<file path="src/rtl/pong_pkg.sv">
// pong_pkg: shared game states, direction encodings and default matrix size.
package pong_pkg;
  typedef enum logic [1:0] {IDLE, RUN, SCORED} state_e;
  localparam logic DIR_LEFT    = 1'b0;
  localparam logic DIR_RIGHT   = 1'b1;
  localparam logic DIR_UP      = 1'b0;
  localparam logic DIR_DOWN    = 1'b1;
  localparam int   MATRIX_COLS = 16;
  localparam int   MATRIX_ROWS = 16;
endpackage

</file>
<file path="src/rtl/ball_engine_tick_gen.sv">
// tick_gen: modulo-TICK_DIV counter with synchronous clear; tick marks the last count.
module tick_gen #(
  parameter int TICK_DIV = 25_000_000
) (
  input  logic clk,
  input  logic rst,
  input  logic clr,
  output logic tick
);
  localparam int CW = $clog2(TICK_DIV);
  logic [CW-1:0] cnt_q, cnt_d;
  assign tick  = cnt_q == CW'(TICK_DIV - 1);
  assign cnt_d = (clr || tick) ? '0 : cnt_q + CW'(1);
  always_ff @(posedge clk) cnt_q <= rst ? '0 : cnt_d;
endmodule

</file>
<file path="src/rtl/ball_engine.sv">
// ball_engine: serves the ball from the centre, steps it per tick, bounces it off walls and paddles, flags misses.
module ball_engine
  import pong_pkg::*;
#(
  parameter int  COLS       = MATRIX_COLS,
  parameter int  ROWS       = MATRIX_ROWS,
  parameter int  PADDLE_LEN = 3,
  parameter int  TICK_DIV   = 25_000_000,
  localparam int XW         = $clog2(COLS),
  localparam int YW         = $clog2(ROWS)
) (
  input  logic          clk,
  input  logic          rst,
  input  logic          start,
  input  logic          serve_dir,
  input  logic [YW-1:0] p1_y,
  input  logic [YW-1:0] p2_y,
  output logic [XW-1:0] b_x,
  output logic [YW-1:0] b_y,
  output logic          busy,
  output logic          p1_point,
  output logic          p2_point
);
  localparam logic [XW-1:0] X_MID = XW'(COLS / 2);
  localparam logic [YW-1:0] Y_MID = YW'(ROWS / 2);
  localparam logic [XW-1:0] X_MAX = XW'(COLS - 1);
  localparam logic [YW-1:0] Y_MAX = YW'(ROWS - 1);
  localparam logic [YW:0]   P_EXT = (YW + 1)'(PADDLE_LEN - 1);
  state_e        state_q, state_d;
  logic [XW-1:0] bx_q, bx_d;
  logic [YW-1:0] by_q, by_d;
  logic          dx_q, dx_d, dy_q, dy_d;
  logic          p1_q, p1_d, p2_q, p2_d;
  logic          clr, tick, at_p1, at_p2, hit1, hit2, hit, y_edge;
  tick_gen #(.TICK_DIV(TICK_DIV)) u_tick (
    .clk (clk),
    .rst (rst),
    .clr (clr),
    .tick(tick)
  );
  assign at_p1  = dx_q == DIR_LEFT && bx_q == XW'(1);
  assign at_p2  = dx_q == DIR_RIGHT && bx_q == X_MAX - XW'(1);
  // Paddle span top is widened by one bit so a paddle near the bottom is not wrapped.
  assign hit1   = by_q >= p1_y && {1'b0, by_q} <= {1'b0, p1_y} + P_EXT;
  assign hit2   = by_q >= p2_y && {1'b0, by_q} <= {1'b0, p2_y} + P_EXT;
  assign hit    = at_p1 ? hit1 : hit2;
  assign y_edge = dy_q == DIR_UP ? by_q == '0 : by_q == Y_MAX;
  always_comb begin
    state_d = state_q;
    bx_d    = bx_q;
    by_d    = by_q;
    dx_d    = dx_q;
    dy_d    = dy_q;
    p1_d    = 1'b0;
    p2_d    = 1'b0;
    clr     = 1'b0;
    case (state_q)
      IDLE: begin
        bx_d = X_MID;
        by_d = Y_MID;
        if (start) begin
          dx_d    = serve_dir;
          dy_d    = DIR_DOWN;
          clr     = 1'b1;
          state_d = RUN;
        end
      end
      RUN: if (tick) begin
        dy_d = y_edge ? ~dy_q : dy_q;
        by_d = (dy_q == DIR_DOWN) ^ y_edge ? by_q + YW'(1) : by_q - YW'(1);
        if (at_p1 || at_p2) begin
          dx_d    = hit ? ~dx_q : dx_q;
          bx_d    = hit ? (at_p1 ? XW'(2) : X_MAX - XW'(2)) : (at_p1 ? '0 : X_MAX);
          p2_d    = !hit && at_p1;
          p1_d    = !hit && at_p2;
          state_d = hit ? RUN : SCORED;
        end else begin
          bx_d = dx_q == DIR_RIGHT ? bx_q + XW'(1) : bx_q - XW'(1);
        end
      end
      SCORED: if (tick) begin
        bx_d    = X_MID;
        by_d    = Y_MID;
        state_d = IDLE;
      end
      default: state_d = IDLE;
    endcase
  end
  always_ff @(posedge clk) begin
    if (rst) begin
      state_q <= IDLE;
      bx_q    <= X_MID;
      by_q    <= Y_MID;
      dx_q    <= 1'b0;
      dy_q    <= DIR_DOWN;
      p1_q    <= 1'b0;
      p2_q    <= 1'b0;
    end else begin
      state_q <= state_d;
      bx_q    <= bx_d;
      by_q    <= by_d;
      dx_q    <= dx_d;
      dy_q    <= dy_d;
      p1_q    <= p1_d;
      p2_q    <= p2_d;
    end
  end
  assign b_x      = bx_q;
  assign b_y      = by_q;
  assign busy     = state_q != IDLE;
  assign p1_point = p1_q;
  assign p2_point = p2_q;
endmodule

</file>
<file path="config.mk">
export PLATFORM = asap7
export DESIGN_NAME = ball_engine
export DESIGN_NICKNAME = d
export VERILOG_FILES = /design/src/rtl/pong_pkg.sv /design/src/rtl/ball_engine_tick_gen.sv /design/src/rtl/ball_engine.sv
export SDC_FILE = /design/constraint.sdc
export NUM_CORES = 1
export LEC_CHECK = 0
export BUFFER_PORTS_ARGS = -buffer_cell BUFx2_ASAP7_75t_R
export CORE_AREA = 1 1 8.6 8.8
export CORNER = WC
export DETAILED_ROUTE_END_ITERATION = 10
export DIE_AREA = 0 0 9.6 9.8
export GPL_TIMING_DRIVEN = 0
export PLACE_DENSITY = 0.93
export SLEW_MARGIN = 20
export SYNTH_ARGS = -nofsm -noshare
export SYNTH_HDL_FRONTEND = slang
export SYNTH_HIERARCHICAL = 1
export SYNTH_MINIMUM_KEEP_SIZE = 0
export SYNTH_SLANG_ARGS = --single-unit
</file>
<file path="constraint.sdc">
# times in ps, capacitances in fF
create_clock -name clk -period 1230 [get_ports clk]
set_input_delay 61.5 -clock clk [delete_from_list [all_inputs] [get_ports clk]]
set_output_delay 61.5 -clock clk [all_outputs]
set_load 10 [all_outputs]
</file>
==> metrics.md, run 1 <==
| Metric | Value |
|---|---|
| Syn Std Cell Area | around 35 sq um |
| Worst-path clk slew | ~57 ps |
| Biggest cell delay along the critical path | roughly 110 ps |
| Flops & latches, synth | 39 |
| Fmax | roughly 1800 MHz |
| CP Capture Type | register |
| Crit share post-route | around 46% |
| Global-route usage over all layers | 7.59% |
| Tot Pwr | 0.0000576 W |
| Final Max Tran Viols | 0 |
| Via density | 6.82 |
| CP Launch Type | register |
| Gr ovfl total | 0 |
| Synthesized area per cell | between 0.1 and 0.15 sq um |
| Ys Warns | 33 |
| Post-Syn Instances | ~270 |
| Ports | 23 |
| GPL Wtd Cong | around 0.54 |
| Core Area | roughly 57 sq um |
| Critical-path cell list | OR4x2, OR3x1, NOR3x1, BUFx6f, MAJx2, OA21x2, AND2x2, XNOR2x2, NAND2x1 |
| Max_cap viols | 0 |
| WL M2 | approximately 200 um |
| Area post-placement | between 30 and 40 sq um |
| H-tree depth | 2 |
| First-pass DRT Iterations | 4 |
| DRT Wirelength | between 500 and 600 um |
| Share of layout cells above drive strength 1 | a little under two fifths |
| Largest net degree at the start of global routing | 13 |
| Die extent in x | about 9.6 um |
| Vias in the first global route | roughly 2300 |
| Cts repair resizes | 0 |
| Final Critical Period | around 570 ps |
| Routed Antenna Nets | 0 |
| Crit path max fanout | 8 |
| Antenna diode count | 0 |
| Full die area | between 90 and 100 sq um |
| Clock buffer depth | 2 |
| CTS tree | done |
| Critical-path top delay cell | DFFHQNx1 |
| Final setup viols | 0 |
| Final Hold Fails | 0 |
| Average wire per cell in the routed design | roughly 1.6 um |
| Worst-margin pin slew | 95.9 ps |
| M3 wire len | approximately 300 um |
| Initial Util | around 62% |
| Yosys cell types | 46 |
| Clock sinks | 39 |
| Die height | a little under 10 um |
| Clk_skew | ~8.0 ps |
| LEAKAGE | 519 nW |
| Area growth syn-to-layout | 11.1% |
| Root Driver | BUFx2 |
| Final instance area | between 30 and 40 sq um |
| Hold-fix buffers, CTS | 0 |
| Asr flop ratio synth | 0% |
| Maximum vdd drop | 0.537 mV |
| Post-CTS Setup Inserts | 0 |
| CTS buffer count | 5 |
| NumNets Final | roughly 310 |
| Initial DRC Count | 37 |
| Post-synthesis sequential area ratio | 32.1% |
| Post-synth top flop | DFFHQNx1 |
| RSZ-0062 raised after global routing | false |
| Worst skew pair latency | 80 ps |
| FILL cells | between 200 and 300 |
| Slew headroom | between 70% and 80% |
| Post-route core utilization | between 60% and 70% |
| Post-route DRC | 0 |
| First-pass GRT wire length | between 900 and 1000 um |
| HP Class | in -> reg |
| Hold_ws | ~19 ps |
| Pwr/cell area | 1460 mW/mm^2 |
| # rows | 28 |
| Syn nets | ~290 |
| Routed length on M4 | roughly 45 um |
| Status | finished clean |
| Fin Setup TNS | 0 ps |
| CP Class | reg -> reg |
| Via count | 2450 |
| Critical Path RT | approximately 1300 ps |
| Number of I/O port buffers | 21 |
| Worst Path Arrival | between 600 and 700 ps |
| Final HPWL DP | between 400 and 500 um |
[synth_stat cells (4+ instances only)]
library cell	number	area (sq um)
BUFx6f	8	1.17
NAND2x1	24	2.10
OR3x1	15	1.31
OA211x2	5	0.583
OR2x4	5	0.583
AND4x1	4	0.408
DFFHQNx1	39	11.4
AOI21x1	5	0.583
NOR2x1	10	0.875
OAI21x1	8	0.933
XNOR2x2	7	1.12
AND3x1	26	2.27
OA21x2	9	0.919
OR4x2	6	0.700
AO21x1	5	0.437
AND2x2	12	1.05
OR4x1	8	0.816
INVx1	26	1.14
[final cells by class]
cell class / instances / area (sq um) / area share (%)
Timing Repair Buffer: 21 / 1.53 / 3.89
Multi-Input combinational cell: 188 / 20.4 / 51.8
Tap cell: 56 / 1.63 / 4.15
Inverter: 29 / 1.34 / 3.40
Buffer: 18 / 2.35 / 5.96
Clock buffer: 7 / 0.685 / 1.74
Sequential cell: 39 / 11.4 / 28.9
Clock inverter: 1 / 0.0729 / 0.185
[critical path: cells and delay by family, from the launching register on]
kind                     cells  cell delay, ps
buffers and inverters        1              35
AO/OA/AOI/OAI                1              43
adder cells (fa/ha/maj)      1              54
AND/OR/NAND/NOR              5             243
flip-flops                   1             114
XOR/XNOR                     1              53
[stage by stage]
stage          std cells  worst slack (ps)
3_5_place_dp         351               676
4_1_cts              359               668
2_1_floorplan        274               700
3_3_place_gp         351               681
5_1_grt              359               655
6_report             359               664
[report_power, final]
| part | internal, W | leakage [nW] | total [W] | switching (W) |
|---|---|---|---|---|
| clock | 0.00000736 | 11.9 | 0.0000170 | 0.00000966 |
| combinational | 0.00000458 | 406 | 0.00000979 | 0.00000481 |
| sequential | 0.0000300 | 102 | 0.0000308 | 0.000000644 |
| total | 0.0000420 | 519 | 0.0000576 | 0.0000151 |
[logic make-up after synthesis]
family | synth area share (%)
and+or+nand+nor | 34.9
AOI/OAI and AO/OA | 16.5
buffers and inverters | 10.4
DFF | 32.1
xor gates and xnor gates | 5.01
adders and majority gates | 1.11
[metal layers]
| metal | part of all wire (%) | up-vias | GRT usage [%] |
|---|---|---|---|
| M6 | 0 | 0 | 0 |
| M7 | 0 | - | 0 |
| M1 | - | 1006 | - |
| M2 | 35 | 1324 | 15.1 |
| M4 | 8.1 | 16 | 2.28 |
| M5 | 2.3 | 0 | 2.10 |
| M3 | 54 | 104 | 17.0 |
[final timing paths]
path / cells after the start / slack [ps] / to / from
max: 9 / 664 / b_x[3] / u_tick/cnt_q[0]
min: 3 / 19 / b_x[0] / rst
max reg2reg: 9 / 664 / b_x[3] / u_tick/cnt_q[0]
min reg2reg: 2 / 98 / u_tick/cnt_q[3] / u_tick/cnt_q[3]
[flip-flops by register name (all words and copies together) (netlist names)]
| name | cells |
|---|---|
| state_q | 2 |
| dy_q | 1 |
| u_tick/cnt_q | 25 |
| b_x | 4 |
| p2_point | 1 |
| p1_point | 1 |
| b_y | 4 |
| dx_q | 1 |
[layout by cell type (no fill, tap or decap), drive strengths merged]
master and n:
OR2 8, MAJ 3, XOR2 3, NAND2 24
AND2 13, AND4 5, OA211 5, AO21 5
AND5 3, AND3 28, OA22 2, AOI21 5
AOI22 1, BUF 46, OAI21 8, AO32 3
NAND3 2, AO221 3, OR4 14, AO22 2
XNOR2 8, OA21 9, OR3 15, OAI22 3
NOR3 2, DFFHQN 39, NOR2 10, OA31 2
INV 30, OR5 2
No activity file was read; power rests on OpenSTA's default activity.
==> run 2: changes to the inputs <==
--- a/config.mk
+++ b/config.mk
@@ -6,12 +6,12 @@
 export NUM_CORES = 1
 export LEC_CHECK = 0
 export BUFFER_PORTS_ARGS = -buffer_cell BUFx2_ASAP7_75t_R
-export CORE_AREA = 1 1 8.6 8.8
+export CORE_AREA = 1 1 8.8 9
 export CORNER = WC
 export DETAILED_ROUTE_END_ITERATION = 10
-export DIE_AREA = 0 0 9.6 9.8
+export DIE_AREA = 0 0 9.8 10
 export GPL_TIMING_DRIVEN = 0
-export PLACE_DENSITY = 0.93
+export PLACE_DENSITY = 0.9
 export SLEW_MARGIN = 20
 export SYNTH_ARGS = -nofsm -noshare
 export SYNTH_HDL_FRONTEND = slang
==> constraint.sdc (replaced) <==
# times in ps, capacitances in fF
create_clock -name clk -period 550 [get_ports clk]
set_input_delay 27.5 -clock clk [delete_from_list [all_inputs] [get_ports clk]]
set_output_delay 27.5 -clock clk [all_outputs]
set_load 10 [all_outputs]
==> metrics.md, run 2 (synthesis results as in run 1) <==
| Metric | Value |
|---|---|
| Cts repair resizes | 0 |
| Full die area | between 90 and 100 sq um |
| CTS tree | done |
| Average wire per cell in the routed design | ~1.5 um |
| Post-route DRC | 0 |
| Vias in the first global route | about 2300 |
| RSZ-0062 raised after global routing | false |
| Commonest cells after routing, fill and taps aside | 42 x BUFx2, 39 x DFFHQNx1, 26 x INVx1, 26 x AND3x1, 24 x NAND2x1 |
| Hold_ws | between 8 and 9 ps |
| Area post-placement | around 39 sq um |
| Final std cells w/o fill | roughly 370 |
| NumNets Final | about 330 |
| Fmax | 1840 MHz |
| Final Hold Fails | 0 |
| Largest net degree at the start of global routing | 13 |
| Dpl cells | 353 |
| Die height | approximately 10 um |
| Worst skew pair latency | just under 80 ps |
| First-pass DRT Iterations | 3 |
| DRT Wirelength | 566 um |
| Gr ovfl total | 0 |
| Clock sinks | 39 |
| Final Critical Period | roughly 540 ps |
| Worst-margin pin slew | between 100 and 150 ps |
| M4 Use GR | about 1.8% |
| Ports | 23 |
| Core Area | 60.5 sq um |
| LEAKAGE | roughly 540 nW |
| Register Area | roughly 11 sq um |
| Max_cap viols | 0 |
| FILL cells | slightly above 300 |
| Largest Register | u_tick/cnt_q |
| Critical Path RT | 608 ps |
| Final setup viols | 0 |
| Initial Util | 58.7% |
| CP Capture Type | register |
| Worst-path clk slew | 57 ps |
| Final Max Tran Viols | 0 |
| Via count | about 2500 |
| Global routing usage on M2 | 14.6% |
| Status | finished clean |
| M3 usage in global routing | between 10% and 20% |
| CP Class | reg -> reg |
| GPL Wtd Cong | ~0.56 |
| Area taken by multi-input logic gates | 20.4 sq um |
| Clock buffer depth | 2 |
| Clk_skew | ~7.1 ps |
| Final HPWL DP | 426 um |
| Crit share post-route | a little over nine tenths |
| H-tree depth | 2 |
| Share of layout cells above drive strength 1 | approximately 40% |
| Initial DRC Count | 38 |
| CTS buffer count | 5 |
| Global-route usage over all layers | 7.26% |
| HP Class | in -> reg |
| Routed Antenna Nets | 0 |
| Worst Path Arrival | about 600 ps |
| Maximum vdd drop | about 1.2 mV |
| CP Launch Type | register |
| First-pass GRT wire length | around 950 um |
| Pwr/cell area | 3470 mW/mm^2 |
| Via density | between 6 and 7 |
| Crit path max fanout | 8 |
| Most common cell after layout, fill and taps aside | BUFx2 |
| Largest register FFs | 25 |
| Die extent in x | a little under 10 um |
| Area growth syn-to-layout | 14.6% |
| # rows | 29 |
| Antenna diode count | 0 |
| Final instance area | between 40 and 50 sq um |
| Number of I/O port buffers | 21 |
| Reg2Reg Setup Slack | ~7.7 ps |
| Root Driver | BUFx2 |
| Layer carrying the most global-route usage | M3 |
| Slew headroom | 68.6% |
==> run 2: cell types whose count changed in the layout (fill, tap and decap cells not counted), sizes merged <==
cell	delta
INV	-1
BUF	+13
==> run 2: area by class of cell <==
| cell class | count | area share [%] |
|---|---|---|
| Buffer | 18 | 5.77 |
| Clock buffer | 8 | 2.65 |
| Inverter | 29 | 3.30 |
| Multi-Input combinational cell | 188 | 50.2 |
| Sequential cell | 39 | 28.0 |
| Tap cell | 58 | 4.16 |
| Timing Repair Buffer | 33 | 5.92 |
==> run 2: critical path: stages (launching register included) <==
cell      delay (ps)
DFFHQNx1         109
OR4x2             81
OR4x1             72
NOR3x1            25
BUFx6f            35
MAJx2             54
OA21x2            43
AND2x2            30
XNOR2x2           53
NAND2x1           16
==> run 2: layer usage <==
| layer | part of all wire (%) | vias to the layer above | wire, um |
|---|---|---|---|
| M5 | 2.7 | 0 | 15 |
| M2 | 38 | 1332 | 213 |
| M1 | - | 1029 | - |
| M6 | 0 | 0 | 0 |
| M4 | 5.7 | 19 | 32 |
| M3 | 54 | 100 | 304 |
| M7 | 0 | - | 0 |
==> run 2: timing repair <==
action / in CTS / in global routing
hold buffers: 1 / 0
endpoints found under the setup margin: 1 / 1
hold endpoints to repair: 6 / 0
setup buffers: 2 / 9
pin swaps: 0 / 1
==> run 2: final timing paths <==
kind	from	endpoint	cells after the start
worst min register to register	u_tick/cnt_q[12]	u_tick/cnt_q[12]	2
worst min-delay path	rst	b_y[1]	4
worst max register to register	u_tick/cnt_q[18]	b_x[3]	9
worst max-delay path	u_tick/cnt_q[18]	b_x[3]	9
==> run 2: where the power goes <==
part	leakage, nW	switching [W]	internal (W)
Clock	19.8	0.0000219	0.0000289
Combinational	423	0.0000110	0.0000106
Sequential	102	0.00000116	0.0000672
Total	544	0.0000341	0.000107
==> run 2: stage by stage <==
stage | TNS (ps) | setup WS (ps) | total power (W) | util [%]
finish | 0 | 7.68 | 0.000141 | 67.2
CTS | 0 | 1.51 | 0.000141 | 66.1
detailed placement | -4.54 | -4.54 | 0.0000929 | 64.0
global placement | 0 | 0.220 | 0.0000927 | 64.0
global route | 0 | 0.237 | 0.000145 | 67.2
floorplan | 0 | 19.6 | 0.0000893 | -
==> run 3: changes to the inputs <==
--- a/config.mk
+++ b/config.mk
@@ -6,10 +6,12 @@
 export NUM_CORES = 1
 export LEC_CHECK = 0
 export BUFFER_PORTS_ARGS = -buffer_cell BUFx2_ASAP7_75t_R
-export CORE_AREA = 1 1 8.8 9
+export CELL_PAD_IN_SITES_DETAIL_PLACEMENT = 1
+export CELL_PAD_IN_SITES_GLOBAL_PLACEMENT = 1
+export CORE_AREA = 1 1 9.7 9.9
 export CORNER = WC
 export DETAILED_ROUTE_END_ITERATION = 10
-export DIE_AREA = 0 0 9.8 10
+export DIE_AREA = 0 0 10.7 10.9
 export GPL_TIMING_DRIVEN = 0
 export PLACE_DENSITY = 0.9
 export SLEW_MARGIN = 20
==> metrics.md, run 3 (synthesis results as in run 1) <==
| Metric | Value |
|---|---|
| Via count | 2527 |
| Global routing usage on M2 | between 10% and 20% |
| Ports | 23 |
| RSZ-0062 raised after global routing | false |
| M4 Use GR | 1.81% |
| Most common cell after layout, fill and taps aside | BUFx2 |
| Critical-path top delay cell | DFFHQNx1 |
| Post-route DRC | 0 |
| Fmax | approximately 1900 MHz |
| Full die area | between 100 and 150 sq um |
| Slew headroom | between 60% and 70% |
| Final HPWL DP | around 500 um |
| Average wire per cell in the routed design | ~1.7 um |
| CTS buffer count | 5 |
| Tot Pwr | between 0.0001 and 0.00015 W |
| CP Class | reg -> reg |
| Commonest cells after routing, fill and taps aside | 49 x BUFx2, 39 x DFFHQNx1, 26 x INVx1, 26 x AND3x1, 24 x NAND2x1 |
| Root Driver | BUFx2 |
| Final Hold Fails | 0 |
| Antenna diode count | 0 |
| Routed Antenna Nets | 0 |
| Gr ovfl total | 0 |
| Maximum vdd drop | around 1.2 mV |
| First-pass DRT Iterations | 3 |
| Critical-path cell list | OR4x2, OR3x1, NOR3x1, BUFx6f, MAJx2, OA21x2, AND2x2, XNOR2x2, NAND2x1 |
| Hold_ws | around 27 ps |
| Post-route core utilization | between 50% and 60% |
| Status | finished clean |
| Largest net degree at the start of global routing | 13 |
| Die height | 10.9 um |
| Final instance area | 41.4 sq um |
| HP Class | in -> reg |
| Worst skew pair latency | 83 ps |
| Clk_skew | 9.85 ps |
| Worst Path Arrival | 578 ps |
| Final setup viols | 0 |
| Largest Register | u_tick/cnt_q |
| Clock buffer depth | 2 |
| Critical Path RT | just over 600 ps |
| DRT Wirelength | ~660 um |
| FILL cells | about 550 |
| Final Max Tran Viols | 0 |
| First-pass GRT wire length | 1090 um |
| # rows | 32 |
| Max_cap viols | 0 |
| Biggest cell delay along the critical path | 94 ps |
| Area post-placement | approximately 39 sq um |
| Worst-margin pin slew | ~100 ps |
| Initial Util | about 48% |
| Largest register FFs | 25 |
| M3 usage in global routing | between 10% and 20% |
| Die extent in x | between 10 and 15 um |
| Worst-path clk slew | 61 ps |
| CTS tree | done |
| H-tree depth | 2 |
| Number of I/O port buffers | 21 |
| Pwr/cell area | roughly 3500 mW/mm^2 |
| Share of layout cells above drive strength 1 | around 42% |
| Clock sinks | 39 |
| NumNets Final | ~330 |
| Initial DRC Count | 65 |
| Vias in the first global route | roughly 2500 |
| Core Area | ~75 sq um |
| Final Critical Period | ~520 ps |
| GPL Wtd Cong | around 0.55 |
| Global-route usage over all layers | between 7 and 8% |
| CP Capture Type | register |
| LEAKAGE | ~560 nW |
| Crit share post-route | 93.8% |
| Area growth syn-to-layout | 16.8% |
| Via density | 6.53 |
| Crit path max fanout | 8 |
| Layer carrying the most global-route usage | M3 |
| CP Launch Type | register |
-- run 3: cell count changes in the layout (fill, tap and decap cells not counted) --
cell / before / now
BUFx3: 3 / 4
BUFx2: 42 / 49
-- run 3: what timing repair did --
| action | 4_1_cts | 5_1_grt |
|---|---|---|
| setup buffers | 6 | 12 |
| gates resized for setup | 0 | 0 |
| hold buffers | 1 | 1 |
| pin swaps | 0 | 2 |
| endpoints found under the setup margin | 1 | 1 |
| hold endpoints to repair | 6 | 1 |
-- run 3: final timing paths --
path | from | cells after the start | slack, ps | endpoint
max | u_tick/cnt_q[3] | 9 | 34 | b_x[3]
min | rst | 5 | 27 | b_y[0]
max reg2reg | u_tick/cnt_q[3] | 9 | 34 | b_x[3]
min reg2reg | u_tick/cnt_q[12] | 2 | 102 | u_tick/cnt_q[12]
-- run 3: worst max-delay path, delay by kind of cell, from the launching register on --
family	cells	cell delay (ps)
compound gates	1	37
xor+xnor	1	53
simple gates	5	237
flops	1	94
buf+inv	1	36
fa+ha+maj	1	37
-- run 3: per-stage QoR --
stage	setup TNS (ps)	instances	setup slack, ps
final	0	387	34.0
after detailed placement	-9.46	359	-9.46
after CTS	0	374	1.38
after global placement	-1.15	359	-1.15
after global routing	0	387	22.7
after floorplan	0	274	19.6
-- run 3: cell type report --
cell class	count	area, sq um	area share, %
multi-input cells	188	20.4	49.3
flip-flops and latches	39	11.4	27.5
repair buffers	41	3.00	7.25
plain buffers	18	2.35	5.67
well taps	64	1.87	4.51
inverters	29	1.34	3.24
clock buffers	8	1.08	2.60
-- run 3: layer usage --
layer  share of wire [%]  vias to the layer above  routed length, um
M4                   4.7                       22                 31
M6                     0                        0                  0
M2                    38                     1388                251
M7                     0                        -                  0
M1                     -                     1045                  -
M5                   3.0                        0                 20
M3                    54                       72                353
-- run 3: power by group --
part / switching [W] / internal [W] / leakage (nW)
Sequential: 0.00000121 / 0.0000672 / 102
Clock: 0.0000229 / 0.0000289 / 19.8
Combinational: 0.0000113 / 0.0000110 / 434
